`src/rtl/pipe_ctrl_if.sv`:
```
// pipe_ctrl_if: bundle between the pipeline datapath and its hazard/memory
// controller.
//   master : pipeline side. Drives the ID/EX/MEM hazard inputs and dmem_ack,
//            and receives the stall/flush controls and status.
//   slave  : controller side (pipe_ctrl).
// Ports:
//   id_rs1, id_rs2           ID-stage source register addresses
//   id_uses_rs1, id_uses_rs2 ID instruction really reads rs1/rs2
//   ex_rd, ex_reg_wen,
//   ex_mem_ren,
//   ex_branch_taken          EX destination, write-enable, load flag, redirect
//   mem_access               MEM-stage instruction is a load or store
//   dmem_ack                 data memory completes the access this cycle
//   dmem_req                 data memory request, held until ack
//   stall_*                  hold the PC / pipeline register
//   flush_*                  turn the pipeline register into a bubble
//   mem_timeout              sticky watchdog error
//   stall_cycles             number of cycles with stall_pc=1
interface pipe_ctrl_if;
  logic [4:0]  id_rs1;
  logic [4:0]  id_rs2;
  logic        id_uses_rs1;
  logic        id_uses_rs2;
  logic [4:0]  ex_rd;
  logic        ex_reg_wen;
  logic        ex_mem_ren;
  logic        ex_branch_taken;
  logic        mem_access;
  logic        dmem_ack;
  logic        dmem_req;
  logic        stall_pc;
  logic        stall_ifid;
  logic        stall_idex;
  logic        stall_exmem;
  logic        flush_ifid;
  logic        flush_idex;
  logic        flush_memwb;
  logic        mem_timeout;
  logic [31:0] stall_cycles;

  modport master (
    output id_rs1, id_rs2, id_uses_rs1, id_uses_rs2,
           ex_rd, ex_reg_wen, ex_mem_ren, ex_branch_taken,
           mem_access, dmem_ack,
    input  dmem_req, stall_pc, stall_ifid, stall_idex, stall_exmem,
           flush_ifid, flush_idex, flush_memwb, mem_timeout, stall_cycles
  );

  modport slave (
    input  id_rs1, id_rs2, id_uses_rs1, id_uses_rs2,
           ex_rd, ex_reg_wen, ex_mem_ren, ex_branch_taken,
           mem_access, dmem_ack,
    output dmem_req, stall_pc, stall_ifid, stall_idex, stall_exmem,
           flush_ifid, flush_idex, flush_memwb, mem_timeout, stall_cycles
  );
endinterface

```
`src/rtl/pipe_ctrl.sv`:
```
// pipe_ctrl: pipeline hazard controller with a data-memory wait FSM and
// watchdog. Resolves memory wait stalls, EX redirects and load-use hazards
// into per-register stall/flush controls (priority mem wait > redirect >
// load-use) and counts stalled cycles.
// Ports:
//   clk  single clock, posedge
//   rst  synchronous active-high reset
//   bus  pipe_ctrl_if.slave (hazard inputs, dmem handshake, controls, status)
// Parameter:
//   TIMEOUT  maximum dmem wait cycles (1..255) before the watchdog aborts
//
// state  | meaning
// -------+--------------------------------------------------------------
// IDLE   | no access outstanding; a MEM access without ack starts a wait
// WAIT   | access outstanding, dmem_req held, wait_cnt counts wait cycles
module pipe_ctrl #(
  parameter int unsigned TIMEOUT = 255
) (
  input logic        clk,
  input logic        rst,
  pipe_ctrl_if.slave bus
);

  localparam logic [0:0] S_IDLE = 1'b0;
  localparam logic [0:0] S_WAIT = 1'b1;
  localparam logic [7:0] TO_CNT = 8'(TIMEOUT);

  logic [0:0]  state_q, state_d;
  logic [7:0]  wait_cnt_q, wait_cnt_d;
  logic        mem_timeout_q, mem_timeout_d;
  logic [31:0] stall_cycles_q, stall_cycles_d;

  logic mem_stall;
  logic load_use;
  logic cnt_expired;

  logic dmem_req;
  logic stall_pc, stall_ifid, stall_idex, stall_exmem;
  logic flush_ifid, flush_idex, flush_memwb;

  assign cnt_expired = (wait_cnt_q == TO_CNT);

  // An expired wait is not a stall: that cycle is the abort, and the
  // pipeline advances as though the access had been acknowledged.
  assign mem_stall =
      ((state_q == S_IDLE) & bus.mem_access & ~bus.dmem_ack) |
      ((state_q == S_WAIT) & ~bus.dmem_ack & ~cnt_expired);

  assign load_use = bus.ex_mem_ren & bus.ex_reg_wen & (bus.ex_rd != 5'd0) &
                    ((bus.id_uses_rs1 & (bus.id_rs1 == bus.ex_rd)) |
                     (bus.id_uses_rs2 & (bus.id_rs2 == bus.ex_rd)));

  always_comb begin
    state_d       = state_q;
    wait_cnt_d    = wait_cnt_q;
    mem_timeout_d = mem_timeout_q;
    case (state_q)
      S_IDLE: begin
        if (bus.mem_access && !bus.dmem_ack) begin
          state_d    = S_WAIT;
          wait_cnt_d = 8'd1;
        end
      end
      S_WAIT: begin
        if (bus.dmem_ack) begin
          state_d    = S_IDLE;
          wait_cnt_d = 8'd0;
        end else if (cnt_expired) begin
          state_d       = S_IDLE;
          wait_cnt_d    = 8'd0;
          mem_timeout_d = 1'b1;
        end else begin
          wait_cnt_d = wait_cnt_q + 8'd1;
        end
      end
      default: begin
        state_d    = S_IDLE;
        wait_cnt_d = 8'd0;
      end
    endcase
  end

  // While a mem stall holds EX, a taken branch simply stays in EX and is
  // acted on here on the first cycle the stall clears.
  always_comb begin
    dmem_req    = 1'b0;
    stall_pc    = 1'b0;
    stall_ifid  = 1'b0;
    stall_idex  = 1'b0;
    stall_exmem = 1'b0;
    flush_ifid  = 1'b0;
    flush_idex  = 1'b0;
    flush_memwb = 1'b0;
    if (!rst) begin
      dmem_req = (state_q == S_WAIT) | bus.mem_access;
      if (mem_stall) begin
        stall_pc    = 1'b1;
        stall_ifid  = 1'b1;
        stall_idex  = 1'b1;
        stall_exmem = 1'b1;
        flush_memwb = 1'b1;
      end else if (bus.ex_branch_taken) begin
        flush_ifid = 1'b1;
        flush_idex = 1'b1;
      end else if (load_use) begin
        stall_pc   = 1'b1;
        stall_ifid = 1'b1;
        flush_idex = 1'b1;
      end
    end
  end

  // Wraps naturally at 32 bits.
  assign stall_cycles_d = stall_cycles_q + {31'd0, stall_pc};

  always_ff @(posedge clk) begin
    if (rst) begin
      state_q        <= S_IDLE;
      wait_cnt_q     <= 8'd0;
      mem_timeout_q  <= 1'b0;
      stall_cycles_q <= 32'd0;
    end else begin
      state_q        <= state_d;
      wait_cnt_q     <= wait_cnt_d;
      mem_timeout_q  <= mem_timeout_d;
      stall_cycles_q <= stall_cycles_d;
    end
  end

  assign bus.dmem_req     = dmem_req;
  assign bus.stall_pc     = stall_pc;
  assign bus.stall_ifid   = stall_ifid;
  assign bus.stall_idex   = stall_idex;
  assign bus.stall_exmem  = stall_exmem;
  assign bus.flush_ifid   = flush_ifid;
  assign bus.flush_idex   = flush_idex;
  assign bus.flush_memwb  = flush_memwb;
  assign bus.mem_timeout  = mem_timeout_q;
  assign bus.stall_cycles = stall_cycles_q;

endmodule

```
`src/flat_wrapper.sv`:
```
// flat-port wrapper written by rule: the top's interface ports become plain ports
module pipe_ctrl_flat 
#(
  parameter int unsigned TIMEOUT = 255
)
  (clk, rst, bus_id_rs1, bus_id_rs2, bus_id_uses_rs1, bus_id_uses_rs2, bus_ex_rd, bus_ex_reg_wen, bus_ex_mem_ren, bus_ex_branch_taken, bus_mem_access, bus_dmem_ack, bus_dmem_req, bus_stall_pc, bus_stall_ifid, bus_stall_idex, bus_stall_exmem, bus_flush_ifid, bus_flush_idex, bus_flush_memwb, bus_mem_timeout, bus_stall_cycles);
  pipe_ctrl_if bus_i ();
  input logic clk;
  input logic rst;
  input wire logic [$bits(bus_i.id_rs1)-1:0] bus_id_rs1;
  input wire logic [$bits(bus_i.id_rs2)-1:0] bus_id_rs2;
  input wire logic [$bits(bus_i.id_uses_rs1)-1:0] bus_id_uses_rs1;
  input wire logic [$bits(bus_i.id_uses_rs2)-1:0] bus_id_uses_rs2;
  input wire logic [$bits(bus_i.ex_rd)-1:0] bus_ex_rd;
  input wire logic [$bits(bus_i.ex_reg_wen)-1:0] bus_ex_reg_wen;
  input wire logic [$bits(bus_i.ex_mem_ren)-1:0] bus_ex_mem_ren;
  input wire logic [$bits(bus_i.ex_branch_taken)-1:0] bus_ex_branch_taken;
  input wire logic [$bits(bus_i.mem_access)-1:0] bus_mem_access;
  input wire logic [$bits(bus_i.dmem_ack)-1:0] bus_dmem_ack;
  output wire logic [$bits(bus_i.dmem_req)-1:0] bus_dmem_req;
  output wire logic [$bits(bus_i.stall_pc)-1:0] bus_stall_pc;
  output wire logic [$bits(bus_i.stall_ifid)-1:0] bus_stall_ifid;
  output wire logic [$bits(bus_i.stall_idex)-1:0] bus_stall_idex;
  output wire logic [$bits(bus_i.stall_exmem)-1:0] bus_stall_exmem;
  output wire logic [$bits(bus_i.flush_ifid)-1:0] bus_flush_ifid;
  output wire logic [$bits(bus_i.flush_idex)-1:0] bus_flush_idex;
  output wire logic [$bits(bus_i.flush_memwb)-1:0] bus_flush_memwb;
  output wire logic [$bits(bus_i.mem_timeout)-1:0] bus_mem_timeout;
  output wire logic [$bits(bus_i.stall_cycles)-1:0] bus_stall_cycles;
  assign bus_i.id_rs1 = bus_id_rs1;
  assign bus_i.id_rs2 = bus_id_rs2;
  assign bus_i.id_uses_rs1 = bus_id_uses_rs1;
  assign bus_i.id_uses_rs2 = bus_id_uses_rs2;
  assign bus_i.ex_rd = bus_ex_rd;
  assign bus_i.ex_reg_wen = bus_ex_reg_wen;
  assign bus_i.ex_mem_ren = bus_ex_mem_ren;
  assign bus_i.ex_branch_taken = bus_ex_branch_taken;
  assign bus_i.mem_access = bus_mem_access;
  assign bus_i.dmem_ack = bus_dmem_ack;
  assign bus_dmem_req = bus_i.dmem_req;
  assign bus_stall_pc = bus_i.stall_pc;
  assign bus_stall_ifid = bus_i.stall_ifid;
  assign bus_stall_idex = bus_i.stall_idex;
  assign bus_stall_exmem = bus_i.stall_exmem;
  assign bus_flush_ifid = bus_i.flush_ifid;
  assign bus_flush_idex = bus_i.flush_idex;
  assign bus_flush_memwb = bus_i.flush_memwb;
  assign bus_mem_timeout = bus_i.mem_timeout;
  assign bus_stall_cycles = bus_i.stall_cycles;
  pipe_ctrl #(.TIMEOUT(TIMEOUT)) u_core (.clk(clk), .rst(rst), .bus(bus_i));
endmodule
```
`config.mk`:
```
export PLATFORM = ihp-sg13g2
export DESIGN_NAME = pipe_ctrl_flat
export DESIGN_NICKNAME = d
export VERILOG_FILES = /design/src/rtl/pipe_ctrl_if.sv /design/src/rtl/pipe_ctrl.sv /design/src/flat_wrapper.sv
export SDC_FILE = /design/constraint.sdc
export NUM_CORES = 1
export LEC_CHECK = 0
export ABC_CLOCK_PERIOD_IN_PS = 1900
export BUFFER_PORTS_ARGS = -buffer_cell sg13g2_buf_2
export CAP_MARGIN = 20
export CORE_ASPECT_RATIO = 0.8
export CORE_UTILIZATION = 50
export DETAILED_ROUTE_END_ITERATION = 7
export PLACE_DENSITY_LB_ADDON = 0.25
export SYNTH_ARGS = -nofsm -noshare
export SYNTH_HDL_FRONTEND = slang
export SYNTH_SLANG_ARGS = --single-unit
```
`constraint.sdc`:
```
create_clock -name clk -period 1.9 [get_ports clk]
set_clock_uncertainty 0.1 [all_clocks]
set_input_delay 0.19 -clock clk [delete_from_list [all_inputs] [get_ports clk]]
set_output_delay 0.19 -clock clk [all_outputs]
set_load 0.02 [all_outputs]
```
==> out/metrics.csv, run 1 <==
stage;metric;value;unit
cells_and_area;area growth from synthesis to layout;24.0;%
setup_path;Arrival @ worst endpoint;1.72;ns
floorplan;Core Region;8820;um^2
setup_path;type of the worst setup path;flip-flop to flip-flop;
drt;1st-iter DRT viols;89;
setup_path;CP max FO;8;
global_route;total track usage;6.93;%
yosys;Synth cell types;28;
global_route;largest net degree at the start of global routing;9;
drt;ANT nets after route;0;
sta;Slew Limit Headroom;87.9;%
yosys;Synth Instances;300;
drt;Max Used Layer;Metal4;
cells_and_area;layout cell share with drive strength beyond 1;17.9;%
drt;via count;2295;
drt;router iterations before antenna repair;4;
cells_and_area;fin util;63.9;%
power;Power, Total;1.70;mW
clock_tree;CTS root buf;buf_4;
floorplan;DIE HEIGHT;120;um
sta;TNS Setup;0;ns
place;RD Place Congestion;0.561;
cells_and_area;most common cell after layout, fill and taps aside;buf_2;
drt;Metal3 wire len;3.61;mm
drt;routed vias/inst;5.35;
yosys;Synth Register Bits;42;
min_path;hold crit path type;input pin to flip-flop;
yosys;Yosys top cell area share;45.3;%
place;# port buffers;64;
drt;Routed WL;8.42;mm
cells_and_area;# fillers;484;
cells_and_area;Reg area;2060;um^2
sta;final worst slack;0.183;ns
floorplan;TAP cells;0;
cells_and_area;most frequent cells in the layout;buf_2 (64), dfrbpq_1 (42), tiehi (42);
clock_tree;Reg clk slew, reported paths;0.05;ns
place;post-place setup slack;0.147;ns
power;pwr/cell area;302;nW/um^2
drt;Metal2 WL;4.70;mm
yosys;Synth area leaders;dfrbpq_1 (45%), a21o_1 (7.5%), nand3_1 (6.2%), a21oi_1 (5.6%), nor2_1 (4.8%);
cells_and_area;Final #Nets;449;
place;DPL Wire Length;6.87;mm
clock_tree;worst skew pair latency;0.23;ns
floorplan;FP Rows;22;
setup_path;CP Data Required Time;1.90;ns
clock_tree;maximum clock path buffer count;2;
drt;WL/cell;19.6;um
sta;pins over their fanout limit;0;
floorplan;chip width;142;um
cells_and_area;ANT cells;0;
setup_path;crit end category;flip-flop;
drt;Metal4 wire len;115;um
yosys;mapped cell area;4540;um^2
drt;DRC violations left;0;
yosys;syn_area_per_cell;15.1;um^2
sta;Hold Fails Final Rpt;0;
cells_and_area;Multi-input gate area;2180;um^2
clock_tree;number of buffers created by CTS;9;
sta;final setup violation count;0;
floorplan;Initial Utilization;51.5;%
yosys;largest area contributor in the netlist;dfrbpq_1;
sta;fin. max-slew vios;0;
cells_and_area;Non-Filler Instances;429;
floorplan;DIE AREA;17000;um^2
flow_run;max-capacitance violation count;0;
global_route;first-pass GRT wire length;13.4;mm
power;Pleak;218;nW
clock_tree;post-CTS sizing;0;
global_route;total congestion overflow;0;
sta;Slew @ Worst Pin;0.303;ns
sta;Tmin final;1.72;ns
yosys;register area share after synthesis;45.3;%
run_status;status;finished clean;
global_route;vias in the first global route;2334;
yosys;yosys warns;1;
floorplan;IO Pins;65;
setup_path;crit path launch type;flip-flop;
sta;Tcrit/Tclk final;90.4;%
place;placed instance count;413;
clock_tree;H-tree levels;3;
clock_tree;CTS Sinks;42;
clock_tree;CTS tree;built;
sta;fmax;582;MHz
power;VDD IR max;2650;uV
global_route;initial antenna violation count;0;
## per-layer routing
metal | up-vias | track usage, %
Metal3 | 36 | 10.8
Metal2 | 978 | 17.8
Metal5 | - | 0
Metal4 | 0 | 0
Metal1 | 1281 | -
## final timing paths
path | to | slack [ns] | cells past startpoint | startpoint
max | u_core.bus.stall_cycles[28] | 0.18 | 8 | u_core.wait_cnt_q[1]
min | u_core.bus.mem_timeout | 0.03 | 2 | rst
max reg2reg | u_core.bus.stall_cycles[28] | 0.18 | 8 | u_core.wait_cnt_q[1]
min reg2reg | u_core.bus.mem_timeout | 0.19 | 2 | u_core.bus.mem_timeout
## stage by stage
step | instance area (um^2) | hold slack [ns]
6_report | 5640 | 0.0281
5_1_grt | 5640 | 0.0263
4_1_cts | 5630 | 0.0222
2_1_floorplan | 4840 | 0.203
3_5_place_dp | 5460 | 0.184
3_3_place_gp | 5460 | 0.173
## sequential cells by signal (all words and copies together) (netlist names)
| register | flops |
|---|---|
| u_core.state_q | 1 |
| u_core.bus.mem_timeout | 1 |
| u_core.bus.stall_cycles | 32 |
| u_core.wait_cnt_q | 8 |
## cell families after synthesis
family | count (synthesis) | share of synthesized area [%]
xor+xnor | 17 | 5.43
flops | 42 | 45.3
other cells | 1 | 0.160
buf+inv | 45 | 6.55
compound gates | 68 | 16.0
mux | 4 | 1.60
simple gates | 123 | 24.9
## what timing repair did
action,CTS,global route
hold buffers,0,0
endpoints found under the setup margin,0,2
setup buffers,0,1
## critical path, cell delays in order, from the launching register on
cell and delay (ns):
dfrbpq_1 0.23, and4_1 0.22, nand4_1 0.20, o21ai_1 0.19, o21ai_1 0.12, buf_1 0.15
buf_1 0.16, a21o_1 0.13, a21oi_1 0.07
## where the power goes
part / switching [mW] / total (mW) / internal [mW]
sequential: 0.00317 / 1.20 / 1.20
clock: 0.208 / 0.392 / 0.184
combinational: 0.0668 / 0.111 / 0.0443
## area by class of cell
| cell class | count | share of cell area (%) |
|---|---|---|
| timing repair buffer | 90 | 13.8 |
| inverter | 28 | 2.70 |
| multi-input combinational | 212 | 38.7 |
| tie | 42 | 5.41 |
| sequential | 42 | 36.5 |
| clock buffer | 9 | 2.32 |
| clock inverter | 6 | 0.580 |
## synth_stat cells, drive strengths merged
cell type and n:
o21ai 5, nor2b 7, inv 28, nor4 8, nand3 31, a21o 27
tiehi 1, a22oi 8, and3 2, dfrbpq 42, mux2 4, buf 17
nand4 7, a21oi 28, xnor2 7, and4 5, nor2 30, xor2 10
nand2b 4, nand2 8, or4 1, nor3 9, and2 11
No activity file was read; power rests on OpenSTA's default activity.
==> run 2, diff against run 1 <==
--- a/config.mk
+++ b/config.mk
@@ -10,6 +10,7 @@
 export CAP_MARGIN = 20
 export CORE_ASPECT_RATIO = 0.8
 export CORE_UTILIZATION = 50
+export CTS_BUF_LIST = sg13g2_buf_16
 export DETAILED_ROUTE_END_ITERATION = 7
 export PLACE_DENSITY_LB_ADDON = 0.25
 export SYNTH_ARGS = -nofsm -noshare
==> run 2 against run 1 <==
  * Non-clock buffer count is 1 lower
  * Worst setup slack worse by 0.022 ns
  * Critical endpoint unchanged
  * Die area stayed put
  * Critical path type unchanged
==> out/metrics.csv, run 2 (synthesis gave the netlist of run 1 again) <==
stage;metric;value;unit
setup_path;Arrival @ worst endpoint;1.67;ns
setup_path;R2R Path Start;u_core.wait_cnt_q[1];
sta;Tmin final;1.74;ns
floorplan;Initial Utilization;51.5;%
drt;router iterations before antenna repair;4;
power;Pleak;211;nW
drt;Routed WL;8.56;mm
place;post-place setup slack;0.147;ns
sta;fin. max-slew vios;0;
min_path;min-delay src;rst;
setup_path;worst reg2reg setup slack;0.16;ns
floorplan;TAP cells;0;
sta;final worst slack;0.160;ns
floorplan;IO Pins;65;
global_route;initial antenna violation count;0;
setup_path;CP max FO;8;
global_route;vias in the first global route;2355;
clock_tree;post-CTS sizing;0;
setup_path;crit path launch type;flip-flop;
clock_tree;Reg clk slew, reported paths;0.02;ns
clock_tree;number of buffers created by CTS;9;
sta;fmax;575;MHz
clock_tree;worst skew pair latency;0.16;ns
cells_and_area;fin util;66.9;%
clock_tree;CTS root buf;buf_16;
sta;final setup violation count;0;
drt;1st-iter DRT viols;85;
drt;via count;2275;
drt;ANT nets after route;0;
min_path;hold depth;2;
place;DPL Wire Length;6.87;mm
sta;pins over their fanout limit;0;
floorplan;DIE HEIGHT;120;um
setup_path;R2R Path End;u_core.bus.stall_cycles[28];
flow_run;max-capacitance violation count;0;
cells_and_area;layout cell share with drive strength beyond 1;18.0;%
min_path;hold crit path type;input pin to flip-flop;
global_route;total track usage;7.06;%
cells_and_area;most common cell after layout, fill and taps aside;buf_2;
clock_tree;CTS tree;built;
setup_path;crit end category;flip-flop;
sta;Slew @ Worst Pin;0.303;ns
drt;WL/cell;20.0;um
sta;Hold Fails Final Rpt;0;
global_route;total congestion overflow;0;
drt;routed vias/inst;5.32;
floorplan;FP Rows;22;
global_route;first-pass GRT wire length;13.6;mm
setup_path;R2R depth;8;
min_path;hold path endpoint;u_core.bus.mem_timeout;
cells_and_area;Final #Nets;448;
setup_path;type of the worst setup path;flip-flop to flip-flop;
power;VDD IR max;15700;uV
cells_and_area;most frequent cells in the layout;buf_2 (64), dfrbpq_1 (42), tiehi (42);
power;pwr/cell area;390;nW/um^2
place;# port buffers;64;
run_status;status;finished clean;
clock_tree;setup bufs post-CTS;0;
clock_tree;maximum clock path buffer count;2;
cells_and_area;# fillers;459;
sta;Tcrit/Tclk final;91.6;%
setup_path;CP Data Required Time;1.83;ns
floorplan;DIE AREA;17000;um^2
cells_and_area;area growth from synthesis to layout;30.0;%
clock_tree;H-tree levels;3;
cells_and_area;max reg flops;32;
sta;Slew Limit Headroom;87.9;%
drt;DRC violations left;0;
floorplan;Core Region;8820;um^2
place;RD Place Congestion;0.561;
clock_tree;CTS Sinks;42;
global_route;largest net degree at the start of global routing;9;
clock_tree;CTS Hold Buffers Added;0;
sta;unrepaired setup endpoints after global routing;false;
cells_and_area;ANT cells;0;
sta;TNS Setup;0;ns
floorplan;chip width;142;um
run 2: changes by cell type in the layout (fill, tap and decap cells not counted):
cell / previous run / this run
buf_1: 25 / 24
buf_16: 0 / 9
buf_4: 10 / 1
run 2: worst max path at each step:
stage          slack (ns)                  from  cells past startpoint                          end
2_1_floorplan        0.26  u_core.wait_cnt_q[1]                      8                 bus_stall_pc
3_3_place_gp         0.24          bus_ex_rd[0]                      9   u_core.bus.stall_cycles[1]
3_5_place_dp         0.15          bus_ex_rd[2]                      9   u_core.bus.stall_cycles[1]
4_1_cts              0.18  u_core.wait_cnt_q[1]                      8  u_core.bus.stall_cycles[28]
5_1_grt             0.006  u_core.wait_cnt_q[1]                      8  u_core.bus.stall_cycles[28]
6_report             0.16  u_core.wait_cnt_q[1]                      8  u_core.bus.stall_cycles[28]
run 2: cell type report:
class / instances / area (um^2) / area share, %
multi-input cells: 212 / 2180 / 36.9
flip-flops and latches: 42 / 2060 / 34.8
repair buffers: 89 / 769 / 13.0
clock buffers: 9 / 408 / 6.91
tie cells: 42 / 305 / 5.16
inverters: 28 / 152 / 2.58
clock inverters: 6 / 32.7 / 0.553
run 2: critical path, stage by stage, from the launching register on:
cell and delay (ns):
dfrbpq_1 0.22, and4_1 0.22, nand4_1 0.20, o21ai_1 0.20
o21ai_1 0.12, buf_1 0.16, buf_1 0.17, a21o_1 0.13
a21oi_1 0.08
run 2: report_power, final:
group	internal, mW	switching, mW	total (mW)
logic	0.0439	0.0668	0.111
clock network	0.697	0.289	0.986
registers	1.21	0.00314	1.21
run 2: layer usage:
| metal | up-vias | track usage (%) | wire, um |
|---|---|---|---|
| Metal4 | 2 | 0 | 143 |
| Metal1 | 1277 | - | - |
| Metal2 | 973 | 18.1 | 4810 |
| Metal3 | 23 | 11.0 | 3600 |
| Metal5 | - | 0 | 3 |
run 2: through the flow:
step	hold slack [ns]	area, um^2	total power, mW	instances
after floorplan	0.203	4840	1.28	341
after global placement	0.173	5460	1.32	413
after detailed placement	0.184	5460	1.33	413
after CTS	0.0944	5910	2.32	428
after global routing	0.111	5910	2.37	428
final	0.101	5910	2.30	428
